`config.mk`:
```
export PLATFORM = ihp-sg13g2
export DESIGN_NAME = pipe_hazard_ctrl
export DESIGN_NICKNAME = d
export VERILOG_FILES = /design/src/rtl/pipe_hazard_ctrl.sv
export SDC_FILE = /design/constraint.sdc
export NUM_CORES = 1
export LEC_CHECK = 0
export ABC_AREA = 0
export BUFFER_PORTS_ARGS = -buffer_cell sg13g2_buf_2
export CORE_AREA = 22 22 85 88
export CTS_CLUSTER_DIAMETER = 50
export DETAILED_ROUTE_END_ITERATION = 8
export DIE_AREA = 0 0 107 110
export GPL_TIMING_DRIVEN = 0
export PLACE_DENSITY_LB_ADDON = 0.3
export SLEW_MARGIN = 20
export SYNTH_ARGS = -nofsm -noshare
export SYNTH_HDL_FRONTEND = slang
export SYNTH_SLANG_ARGS = --single-unit
```
`constraint.sdc`:
```
create_clock -name clk -period 0.9 [get_ports clk]
set_clock_uncertainty 0.05 [all_clocks]
set_input_delay 0.09 -clock clk [delete_from_list [all_inputs] [get_ports clk]]
set_output_delay 0.09 -clock clk [all_outputs]
set_load 0.02 [all_outputs]
```
`src/rtl/pipe_hazard_ctrl.sv`:
```
// Hazard and sequencing controller for the five-stage pipeline: load-use stalls,
// taken-branch flushes, mult/div occupancy of EX and the Stop drain/halt sequence.
//
//   state | meaning
//   RUN   | normal issue; load-use, branch, mult/div start and Stop are resolved
//   BUSY  | mult/div occupies EX; front end held, EX/MEM fed bubbles
//   DRAIN | Stop in flight; fetch held, older instructions retire
//   HALT  | Stop retired; pipeline frozen until reset
module pipe_hazard_ctrl #(
   parameter int MULDIV_LAT = 4
) (
   input  logic       clk,
   input  logic       reset,
   input  logic [4:0] RsD,
   input  logic [4:0] RtD,
   input  logic       UsesRsD,
   input  logic       UsesRtD,
   input  logic       MemReadE,
   input  logic [4:0] RtE,
   input  logic       BranchTakenD,
   input  logic       MulDivStartE,
   input  logic       StopD,
   input  logic       StopW,
   output logic       StallF,
   output logic       StallD,
   output logic       FlushD,
   output logic       StallE,
   output logic       FlushE,
   output logic       FlushM,
   output logic       Halted,
   output logic [2:0] CtrlState
);

   typedef enum logic [2:0] {
      RUN   = 3'd0,
      BUSY  = 3'd1,
      DRAIN = 3'd2,
      HALT  = 3'd3
   } state_t;

   localparam logic [3:0] LAT_M1 = 4'(MULDIV_LAT - 1);

   state_t     state_q, state_d;
   logic [3:0] cnt_q, cnt_d;
   logic       lu;
   logic       stall_f, stall_d, flush_d, stall_e, flush_e, flush_m, halted;

   always_ff @(posedge clk or negedge reset) begin
      if (!reset) begin
         state_q <= RUN;
         cnt_q   <= 4'd0;
      end else begin
         state_q <= state_d;
         cnt_q   <= cnt_d;
      end
   end

   always_comb begin
      lu = MemReadE && (RtE != 5'd0) &&
           ((UsesRsD && (RsD == RtE)) || (UsesRtD && (RtD == RtE)));
   end

   always_comb begin
      state_d = state_q;
      cnt_d   = cnt_q;
      stall_f = 1'b0;
      stall_d = 1'b0;
      flush_d = 1'b0;
      stall_e = 1'b0;
      flush_e = 1'b0;
      flush_m = 1'b0;
      halted  = 1'b0;
      case (state_q)
         RUN: begin
            if (MulDivStartE) begin
               stall_f = 1'b1;
               stall_d = 1'b1;
               stall_e = 1'b1;
               flush_m = 1'b1;
               cnt_d   = LAT_M1;
               if (MULDIV_LAT > 1) state_d = BUSY;
            end else if (lu) begin
               stall_f = 1'b1;
               stall_d = 1'b1;
               flush_e = 1'b1;
            end else if (BranchTakenD) begin
               flush_d = 1'b1;
            end else if (StopD) begin
               stall_f = 1'b1;
               state_d = DRAIN;
            end
         end
         BUSY: begin
            stall_f = 1'b1;
            stall_d = 1'b1;
            stall_e = 1'b1;
            flush_m = 1'b1;
            cnt_d   = cnt_q - 4'd1;
            if (cnt_q == 4'd1) state_d = RUN;
         end
         DRAIN: begin
            stall_f = 1'b1;
            flush_d = 1'b1;
            if (StopW) state_d = HALT;
         end
         HALT: begin
            stall_f = 1'b1;
            stall_d = 1'b1;
            flush_e = 1'b1;
            halted  = 1'b1;
         end
         default: state_d = RUN;
      endcase
   end

   // Outputs are forced low while reset is held, even if RUN would react to inputs.
   assign StallF    = reset & stall_f;
   assign StallD    = reset & stall_d;
   assign FlushD    = reset & flush_d & ~stall_d;
   assign StallE    = reset & stall_e;
   assign FlushE    = reset & flush_e;
   assign FlushM    = reset & flush_m;
   assign Halted    = reset & halted;
   assign CtrlState = reset ? state_q : 3'd0;

endmodule

```
======== Word-level counts from Yosys, hierarchy flattened ========
Index checks and enable logic that the tools add are counted.
word-level totals
  register bits after elaboration ......... 7
  output and inout port bits .............. 10
  logic and storage cells ................. 63
  bits of input ports ..................... 24
operators by class
  reduce and logical (&&, ||, !) cells .... 12
  $add $sub $neg .......................... 1
  mux-type cells .......................... 27
  eq/ne operators ......................... 12
  bitwise operators ....................... 9
operator list
  cell                                                 number
  2-to-1 mux 3 bit                                     7
  2-to-1 mux 1 bit                                     12
  case mux 3 bit (4 select lines)                      1
  equality test 5 bit                                  2
  case mux 1 bit (2 select lines)                      5
  != test 3 bit, second input constant                 3
  case mux 4 bit (2 select lines)                      1
  AND 1 bit                                            7
  equality test 3 x 2 -> 1 bit, second input constant  2
  != test 2 bit, second input constant                 3
  AND reduction 6 bit                                  1
  nonzero test 5 bit                                   1
  equality test 4 x 1 -> 1 bit, second input constant  1
  logical AND 1 bit                                    4
  2-to-1 mux 4 bit                                     1
  subtractor 4 x 1 -> 4 bit, second input constant     1
  equality test 3 x 1 -> 1 bit, second input constant  1
  zero test 3 bit                                      1
  OR reduction 3 bit                                   1
  inverter 1 bit                                       2
  AND reduction 2 bit                                  1
  nonzero test 2 bit                                   1
  OR reduction 2 bit                                   1
  logical OR 1 bit                                     1

======== Logic depth before layout (Yosys ltp) ========
Gate-level depths: netlist (run 1).
  word-level depth ........................ 9
  depth in mapped cells ................... 5
  mapped depth without buffers ............ 4

======== Least setup slack after synthesis (run 1) ========
Ideal clock, no wire load.
  path type ............................... register to output
  from .................................... reg state_q[1]
  to ...................................... out StallE
  stages on the path, launching flop included .. 5
  buffers on the path ..................... 2
  arrival time ............................ 814 ps
  setup slack ............................. -54 ps
  cell sequence ........................... dfrbpq_1 > buf_1 > nor2b_1 > nor2b_1 > buf_1
between the ends
  word-level cells in the longest chain between the ends .. 3
RTL lines
  element                                                          RTL line  RTL
  start, declared                                                  43        state_t state_q, state_d;
  start signal, assigned                                           53        state_q <= state_d;
  equality test 3 x 1 -> 1 bit or zero test 3 bit (tied branches)  -
  case mux 1 bit (2 select lines) (*)                              -
  AND 1 bit (*)                                                    -
  end, declared                                                    27        output logic StallE,
Mark *: on every way between the ends. The rest lies on a longest branch, timed or not.

======== Worst setup path in the final report (run 1) ========
  from .................................... reg state_q[1]
  to ...................................... out FlushE
between the ends
  word-level cells in the longest chain between the ends .. 3
RTL lines
  element                                                          RTL line  RTL
  equality test 3 x 2 -> 1 bit or zero test 3 bit (tied branches)  73        case (state_q)
  case mux 1 bit (2 select lines) (*)                              73
  AND 1 bit (*)                                                    121       assign FlushE = reset & flush_e;
  end, declared                                                    28        output logic FlushE,
Marks and branches as above.

==> results of run 1 <==
metrics by stage:
stage	instances	util (%)	setup WS [ns]	hold slack, ns
after floorplan	79	-	0.00994	0.137
after global placement	111	32.7	-0.162	0.278
after detailed placement	114	33.3	-0.184	0.275
after CTS	130	39.2	-0.117	0.126
after global routing	134	42.2	-0.187	0.116
final	134	42.2	-0.118	0.123
layout make-up:
cell class | count | area (um^2) | share of cell area (%)
plain buffers | 3 | 25.4 | 1.49
flip-flops and latches | 6 | 296 | 17.4
clock buffers | 3 | 27.2 | 1.60
multi-input cells | 60 | 699 | 41.0
inverters | 9 | 50.8 | 2.98
repair buffers | 52 | 599 | 35.1
tie cells | 1 | 7.26 | 0.426
synth_stat cells:
master and count:
inv_1 9, xor2_1 8, a22oi_1 6, dfrbpq_1 6, o21ai_1 6, and2_1 4, nand2_1 4, nor2_1 4
a21oi_1 3, buf_1 3, nand2b_1 3, nor2b_1 3, nor4_1 3, a221oi_1 2, nand3_1 2, nor3_1 2
nor4_2 2, or2_1 2, xnor2_1 2, a21o_1 1, mux2_1 1, nand3b_1 1, or3_1 1, tielo 1
repair_timing:
item | CTS | global route
pin swaps | 15 | 10
hold endpoints to repair | 0 | 0
gates resized for setup | 15 | 11
setup endpoints to repair | 12 | 10
hold buffers | 0 | 0
setup buffers | 13 | 5
critical path: stages, from the launching register on:
cell and delay (ns):
dfrbpq_1 0.18, buf_2 0.08, buf_8 0.08, nor2b_2 0.07
nand3_1 0.10, o21ai_1 0.11, buf_2 0.12
power breakdown:
group          total [W]  switching, W  internal (W)
sequential      0.000600     0.0000859      0.000514
clock           0.000126     0.0000609     0.0000654
combinational   0.000796      0.000356      0.000440
total            0.00152      0.000503       0.00102
registers in the layout, indices dropped and copies added (netlist names):
register,count
state_q,2
cnt_q,4
worst max-delay path by stage:
stage,endpoint,cells after the start
6_report,FlushE,6
5_1_grt,FlushE,6
4_1_cts,FlushE,6
3_5_place_dp,FlushD,5
3_3_place_gp,FlushD,5
2_1_floorplan,FlushD,4
cells by family (layout without fill, tap and decap cells):
| logic type | count (synthesis) | count (layout) | share of synthesized area [%] |
|---|---|---|---|
| DFF | 6 | 6 | 28.6 |
| xor gates and xnor gates | 10 | 10 | 14.1 |
| muxes | 1 | 1 | 1.76 |
| and+or+nand+nor | 31 | 31 | 29.6 |
| AOI/OAI and AO/OA | 18 | 18 | 18.3 |
| other | 1 | 1 | 0.706 |
| buffers and inverters | 12 | 67 | 6.88 |
layer usage:
| layer | track usage (%) | vias to the layer above |
|---|---|---|
| Metal3 | 6.05 | 4 |
| Metal4 | 0 | 0 |
| Metal2 | 9.52 | 310 |
| Metal1 | - | 387 |
| Metal5 | 0 | - |
==> impl_metrics.tcl, run 1 <==
set metrics [dict create \
    wl_metal4_um 12 \
    cts_buffer_depth 2 \
    hp-start "StopW" \
    clockRootBuffer "buf_2" \
    hold_violations 0 \
    r2r-end "state_q[1]$_DFFE_PN0P_" \
    yosysWarnings 1 \
    cp.required_ns 0.76 \
    hold_end "state_q[0]$_DFFE_PN0P_" \
    io-pin-count 34 \
    tightest_slew_ns 0.210 \
    maxSlewHeadroom_pct 91.6 \
    setup_tns_ns -0.635 \
    grt_max_degree 9 \
    tapCellCount 0 \
    via_count 701 \
    dieArea_um2 11800 \
    antenna_found_initial 0 \
    start_util_pct 25.5 \
    path_clk_slew_ns 0.04 \
    wl_per_cell_um 24.4 \
    wl_metal2_um 1830 \
    via_per_inst 5.23 \
    synthCells 79 \
    drtIter0Drc 27 \
    cts_buffers 3 \
    drive_above_1_share_pct 41.0 \
    synth_top_cell_area_share_pct 28.6 \
    worstHoldPathType "in2reg" \
    synth_top_cell_by_area "dfrbpq_1" \
    outcome "finished with violations" \
    grt_pass1_wl_um 4820 \
    min_period_over_period_pct 113 \
    drv_fanout 0 \
    dieWidth_um 107 \
    area_growth_pct 65.6 \
    fin_crit_ns 1.02 \
    path_max_fanout 4 \
    gp_congestion 0.579 \
    dpl.hpwl_um 2470 \
    min_path_cells 3 \
    r2r_start "state_q[0]$_DFFE_PN0P_" \
    reg2reg_depth 7 \
    totalWireLength_um 3270 \
    port_buffers 32 \
    syn_area_um2 1030 \
    rows 17 \
    yosysSeqAreaShare_pct 28.6 \
    design.core.area_um2 4040 \
    power_w 0.00152 \
    die_h_um 110 \
    firstDrtPassIters 2 \
    final_cell_area_um2 1700 \
    ir_worst_vdd_mv 5.66 \
    grt_setup_unrepaired "yes" \
    ys_seq_elements 6 \
    drv_cap 0 \
    wl_metal3_um 1430 \
    synthDistinctLibCells 24 \
    reg2reg_slack_ns -0.10 \
    final_cell_mix "buf_2, buf_1, xor2_1, inv_1, buf_8" \
    highest_layer "Metal4" \
    synth.area.top_cells "dfrbpq_1, xor2_1, a22oi_1, o21ai_1, inv_1" \
    violations "negative setup slack" \
    cts_tree "built" \
    syn_nets 103 \
    route.detailed.drc 0 \
    critPathCaptureType "primary output" \
    nFillCells 263 \
    ant_nets 0 \
    p_leak_nw 157 \
    p_per_area_nw_per_um2 894 \
    antenna_cells 0 \
    setup_slack_ns -0.118 \
    startpoint "state_q[1]$_DFFE_PN0P_" \
    setup_viol 8 \
    cp.arrival_ns 0.88 \
    placed_area_um2 1340 \
    grt_pass1_vias 720 \
    startpoint_type "flip-flop" \
    h-tree-depth 1 \
    num-nets-final 160 \
    cts.sinks 6 \
    overflow 0 \
    critPathKind "reg2out" \
    final_common_cell "buf_2" \
    clk_latency_ns 0.15 \
    grt_usage_pct 3.80 \
    max_freq_mhz 982 \
    synth.avg_cell_area_um2 13.0 \
    slew_violations 0 \
]
No activity file was read; power rests on OpenSTA's default activity.
==> run 2, diff against run 1 <==
--- a/config.mk
+++ b/config.mk
@@ -7,12 +7,14 @@
 export LEC_CHECK = 0
 export ABC_AREA = 0
 export BUFFER_PORTS_ARGS = -buffer_cell sg13g2_buf_2
+export CAP_MARGIN = 5
 export CORE_AREA = 22 22 85 88
 export CTS_CLUSTER_DIAMETER = 50
 export DETAILED_ROUTE_END_ITERATION = 8
 export DIE_AREA = 0 0 107 110
 export GPL_TIMING_DRIVEN = 0
-export PLACE_DENSITY_LB_ADDON = 0.3
+export HOLD_SLACK_MARGIN = 0.02
+export PLACE_DENSITY_LB_ADDON = 0.2
 export SLEW_MARGIN = 20
 export SYNTH_ARGS = -nofsm -noshare
 export SYNTH_HDL_FRONTEND = slang
==> run 2 against run 1 <==
Against the previous run: the run still ends with negative setup slack unresolved; sequential share of layout area down 0.62 points; worst setup slack worse by 0.0047 ns; routed wire length is 0.52% lower; via count down 0.29%; sequential cell count unchanged; die area stayed put; design area grew 4.4%; fmax down 0.46%; sequential power barely moved; first-iteration DRC count decreased by 41%; clock power is essentially flat; utilization rose by 1.8 points; critical path type is now in2out; largest cell class is now buffers.
==> impl_metrics.tcl, run 2 (synthesis results as in run 1) <==
set metrics [dict create \
    outcome "finished with violations" \
    violations "negative setup slack" \
    top_regs "cnt_q: 4 flops, state_q: 2 flops" \
    cts_buffer_depth 2 \
    drive_above_1_share_pct 40.2 \
    final_common_cell "buf_2" \
    regMostFlops "cnt_q" \
    hold_violations 0 \
    dpl.hpwl_um 2350 \
    drv_cap 0 \
    grt_pass1_vias 725 \
    dieArea_um2 11800 \
    slew_violations 0 \
    maxSlewHeadroom_pct 92.1 \
    finalHoldWorstSlack_ns 0.124 \
    drtIter0Drc 16 \
    clk_latency_ns 0.15 \
    worstHoldPathType "in2reg" \
    startpoint_type "input port" \
    via_count 699 \
    overflow 0 \
    min_period_over_period_pct 114 \
    max_freq_mhz 977 \
    port_buffers 32 \
    cts_buffers 3 \
    largest_reg_flops 4 \
    final_cell_mix "buf_2, buf_8, buf_1" \
    antenna_cells 0 \
    setup_viol 8 \
    die_h_um 110 \
    cp.required_ns 0.76 \
    io-pin-count 34 \
    wl_per_cell_um 24.6 \
    start_util_pct 25.5 \
    clockRootBuffer "buf_2" \
    h-tree-depth 1 \
    ir_worst_vdd_mv 4.08 \
    gp_congestion 0.531 \
    route.detailed.drc 0 \
    placed_area_um2 1340 \
    final_cell_area_um2 1780 \
    grt_pass1_wl_um 4640 \
    p_per_area_nw_per_um2 829 \
    path_clk_slew_ns 0.04 \
    setup_slack_ns -0.123 \
    design.core.area_um2 4040 \
    critPathKind "in2out" \
    drv_fanout 0 \
    cts.sinks 6 \
    via_per_inst 5.30 \
    cp.arrival_ns 0.88 \
    p_leak_nw 154 \
    firstDrtPassIters 4 \
    totalWireLength_um 3250 \
    num-nets-final 158 \
    dieWidth_um 107 \
    tapCellCount 0 \
    power_w 0.00147 \
    cts_tree "built" \
    fin_crit_ns 1.02 \
    rows 17 \
    critPathCaptureType "primary output" \
    grt_usage_pct 3.69 \
    grt_max_degree 9 \
    antenna_found_initial 0 \
    path_max_fanout 3 \
    ant_nets 0 \
    area_growth_pct 72.8 \
    grt_setup_unrepaired "yes" \
    ctsHoldBuffers 0 \
    tightest_slew_ns 0.197 \
]
[run 2: changes by cell type in the layout (fill, tap and decap cells not counted), moves of 2 or more]
cell / change
buf_8: +5
buf_2: -6
nor3_1: +2
buf_1: -2
nor3_2: -2
[run 2: area by class of cell]
type / instances / area (um^2)
tie cells: 1 / 7.26
fillers: 271 / 2260
plain buffers: 3 / 39.9
inverters: 9 / 49.0
multi-input cells: 60 / 679
flip-flops and latches: 6 / 298
clock buffers: 3 / 27.2
repair buffers: 50 / 679
[run 2: final timing paths]
kind                                        start                      to  slack [ns]  depth (start not counted)
setup / recovery                           RsD[3]                  FlushE       -0.12                          6
max in group asynchronous                   reset    cnt_q[1]$_DFFE_PN0P_        0.56                          2
min in group asynchronous                   reset  state_q[1]$_DFFE_PN0P_        0.18                          2
hold / removal                              StopW  state_q[0]$_DFFE_PN0P_        0.12                          3
setup reg to reg           state_q[0]$_DFFE_PN0P_  state_q[1]$_DFFE_PN0P_       -0.01                          5
hold reg to reg              cnt_q[3]$_DFFE_PN0P_    cnt_q[3]$_DFFE_PN0P_        0.30                          2
[run 2: routing by layer]
layer	routed length [um]	global-route usage, %	vias up
Metal5	0	0	-
Metal2	1880	9.44	308
Metal3	1350	5.73	8
Metal1	-	-	383
Metal4	15	0	0
[run 2: per-stage QoR]
step / setup TNS, ns / util [%] / worst slack (ns) / cells
6_report: -0.649 / 44.0 / -0.123 / 132
5_1_grt: -1.10 / 44.0 / -0.186 / 132
4_1_cts: -0.494 / 40.1 / -0.0989 / 129
3_5_place_dp: -0.952 / 33.3 / -0.174 / 114
3_3_place_gp: -0.753 / 32.7 / -0.177 / 111
2_1_floorplan: 0 / - / 0.00994 / 79
[run 2: what timing repair did]
item                                    in CTS  in global routing
endpoints found under the setup margin      10                 12
setup buffers                               12                  4
pin swaps                                   12                  9
resized for setup                           18                 16
[run 2: power by group]
group          total, W  switching, W  internal (W)
Combinational  0.000750      0.000332      0.000418
Clock          0.000127     0.0000618     0.0000654
Sequential     0.000597     0.0000780      0.000519
Total           0.00147      0.000472       0.00100
[run 2: worst max-delay path, cell delays in order]
cell	delay, ns
buf_8	0.06
xor2_1	0.11
nor4_2	0.18
a22oi_1	0.18
o21ai_1	0.13
buf_2	0.14
==> run 3, diff against run 2 <==
--- a/config.mk
+++ b/config.mk
@@ -19,3 +19,4 @@
 export SYNTH_ARGS = -nofsm -noshare
 export SYNTH_HDL_FRONTEND = slang
 export SYNTH_SLANG_ARGS = --single-unit
+export TNS_END_PERCENT = 20
==> run 3 against run 2 <==
Against the previous run: the run still ends with negative setup slack unresolved; register-to-register slack gained 0.02 ns; critical path depth unchanged; highest routed layer is now Metal5; clock power about the same; first-iteration DRC count rose by 31%; routed wire length fell by 6.4%; global-route usage fell by 0.054 points; worst setup slack better by 0.028 ns; worst hold slack better by 0.0012 ns; die area unchanged; final cell count decreased by 2.3%.
==> impl_metrics.tcl, run 3 (synthesis results as in run 1) <==
set metrics [dict create \
    outcome "finished with violations" \
    violations "negative setup slack" \
    drv_cap 0 \
    min_period_over_period_pct 111 \
    hold_violations 0 \
    drive_above_1_share_pct 37.2 \
    tightest_slew_ns 0.199 \
    dpl.hpwl_um 2350 \
    path_max_fanout 3 \
    nFillCells 279 \
    ant_nets 0 \
    regArea_um2 298 \
    final_common_cell "buf_2" \
    p_per_area_nw_per_um2 827 \
    antenna_cells 0 \
    critPathCaptureType "primary output" \
    area_growth_pct 61.4 \
    cp.arrival_ns 0.86 \
    grt_max_degree 9 \
    dieArea_um2 11800 \
    cp.required_ns 0.76 \
    grt_pass1_wl_um 4590 \
    multiInputGateArea_um2 677 \
    grt_pass1_vias 722 \
    dieWidth_um 107 \
    setup_tns_ns -0.342 \
    totalWireLength_um 3040 \
    tapCellCount 0 \
    firstDrtPassIters 4 \
    io-pin-count 34 \
    antenna_found_initial 0 \
    cts_tree "built" \
    setup_slack_ns -0.0953 \
    largest_reg_flops 4 \
    grt_usage_pct 3.64 \
    maxSlewHeadroom_pct 92.1 \
    drv_fanout 0 \
    overflow 0 \
    route.detailed.drc 0 \
    design.core.area_um2 4040 \
    drtIter0Drc 21 \
    critPathKind "in2out" \
    wl_per_cell_um 23.6 \
    regMostFlops "cnt_q" \
    final_cell_mix "buf_2, buf_1, inv_1" \
    cts.sinks 6 \
    die_h_um 110 \
    finalHoldWorstSlack_ns 0.125 \
    dp_slack_ns -0.174 \
    num-nets-final 155 \
    cts_buffers 3 \
    worstHoldPathType "in2reg" \
    top_regs "cnt_q: 4 flops, state_q: 2 flops" \
    startpoint_type "input port" \
    max_freq_mhz 1000 \
    layout.cells.non_filler 129 \
    rows 17 \
    cts_buffer_depth 2 \
    power_w 0.00137 \
    p_leak_nw 157 \
    via_per_inst 5.23 \
    setup_viol 5 \
    start_util_pct 25.5 \
    clockRootBuffer "buf_2" \
    port_buffers 32 \
    grt_setup_unrepaired "yes" \
    ir_worst_vdd_mv 3.60 \
    fin_crit_ns 0.995 \
    via_count 675 \
    numPlacedInstances 114 \
    h-tree-depth 1 \
    slew_violations 0 \
    path_clk_slew_ns 0.04 \
    clk_latency_ns 0.15 \
    gp_congestion 0.531 \
]
[run 3: cell types whose count changed in the layout (fill, tap and decap cells not counted), sizes merged]
cell  delta
buf      -3
[run 3: worst paths after layout]
kind                                   startpoint                      to  slack, ns  cells past startpoint
max                                        RsD[3]                  StallF       -0.1                      6
min                                         StopW  state_q[0]$_DFFE_PN0P_       0.13                      3
max reg2reg                state_q[0]$_DFFE_PN0P_  state_q[1]$_DFFE_PN0P_       0.01                      5
min reg2reg                  cnt_q[3]$_DFFE_PN0P_    cnt_q[3]$_DFFE_PN0P_       0.30                      2
max in group asynchronous                   reset  state_q[1]$_DFFE_PN0P_       0.54                      2
min in group asynchronous                   reset    cnt_q[2]$_DFFE_PN0P_       0.21                      2
[run 3: stage by stage]
step                      utilization (%)  area [um^2]
after floorplan                         -         1030
after global placement               32.7         1320
after detailed placement             33.3         1340
after CTS                            39.7         1610
after global routing                 41.1         1660
final                                41.1         1660
[run 3: what timing repair did]
item	in CTS	in global routing
setup buffers	12	1
resized for setup	16	7
pin swaps	12	7
setup endpoints to repair	10	12
hold buffers	0	0
[run 3: routing by layer]
| layer | vias to the layer above | wire [um] | track usage (%) |
|---|---|---|---|
| Metal5 | - | 2 | 0 |
| Metal4 | 2 | 39 | 0 |
| Metal3 | 14 | 1300 | 5.73 |
| Metal2 | 283 | 1710 | 9.19 |
| Metal1 | 376 | - | - |
[run 3: critical path, stage by stage]
cell and delay [ns]:
buf_8 0.06, xor2_1 0.11, nor4_2 0.18, a22oi_1 0.17
o21ai_1 0.13, buf_2 0.13
[run 3: cell type report]
class                      count  share of cell area (%)
multi-input combinational     60                    40.8
buffer                         3                    2.30
tie                            1                   0.437
timing repair buffer          47                    34.0
inverter                       9                    2.95
clock buffer                   3                    1.64
sequential                     6                    17.9
[run 3: where the power goes]
part | internal [W] | total, W | switching [W]
logic | 0.000342 | 0.000651 | 0.000309
clock network | 0.0000654 | 0.000128 | 0.0000621
registers | 0.000519 | 0.000594 | 0.0000758
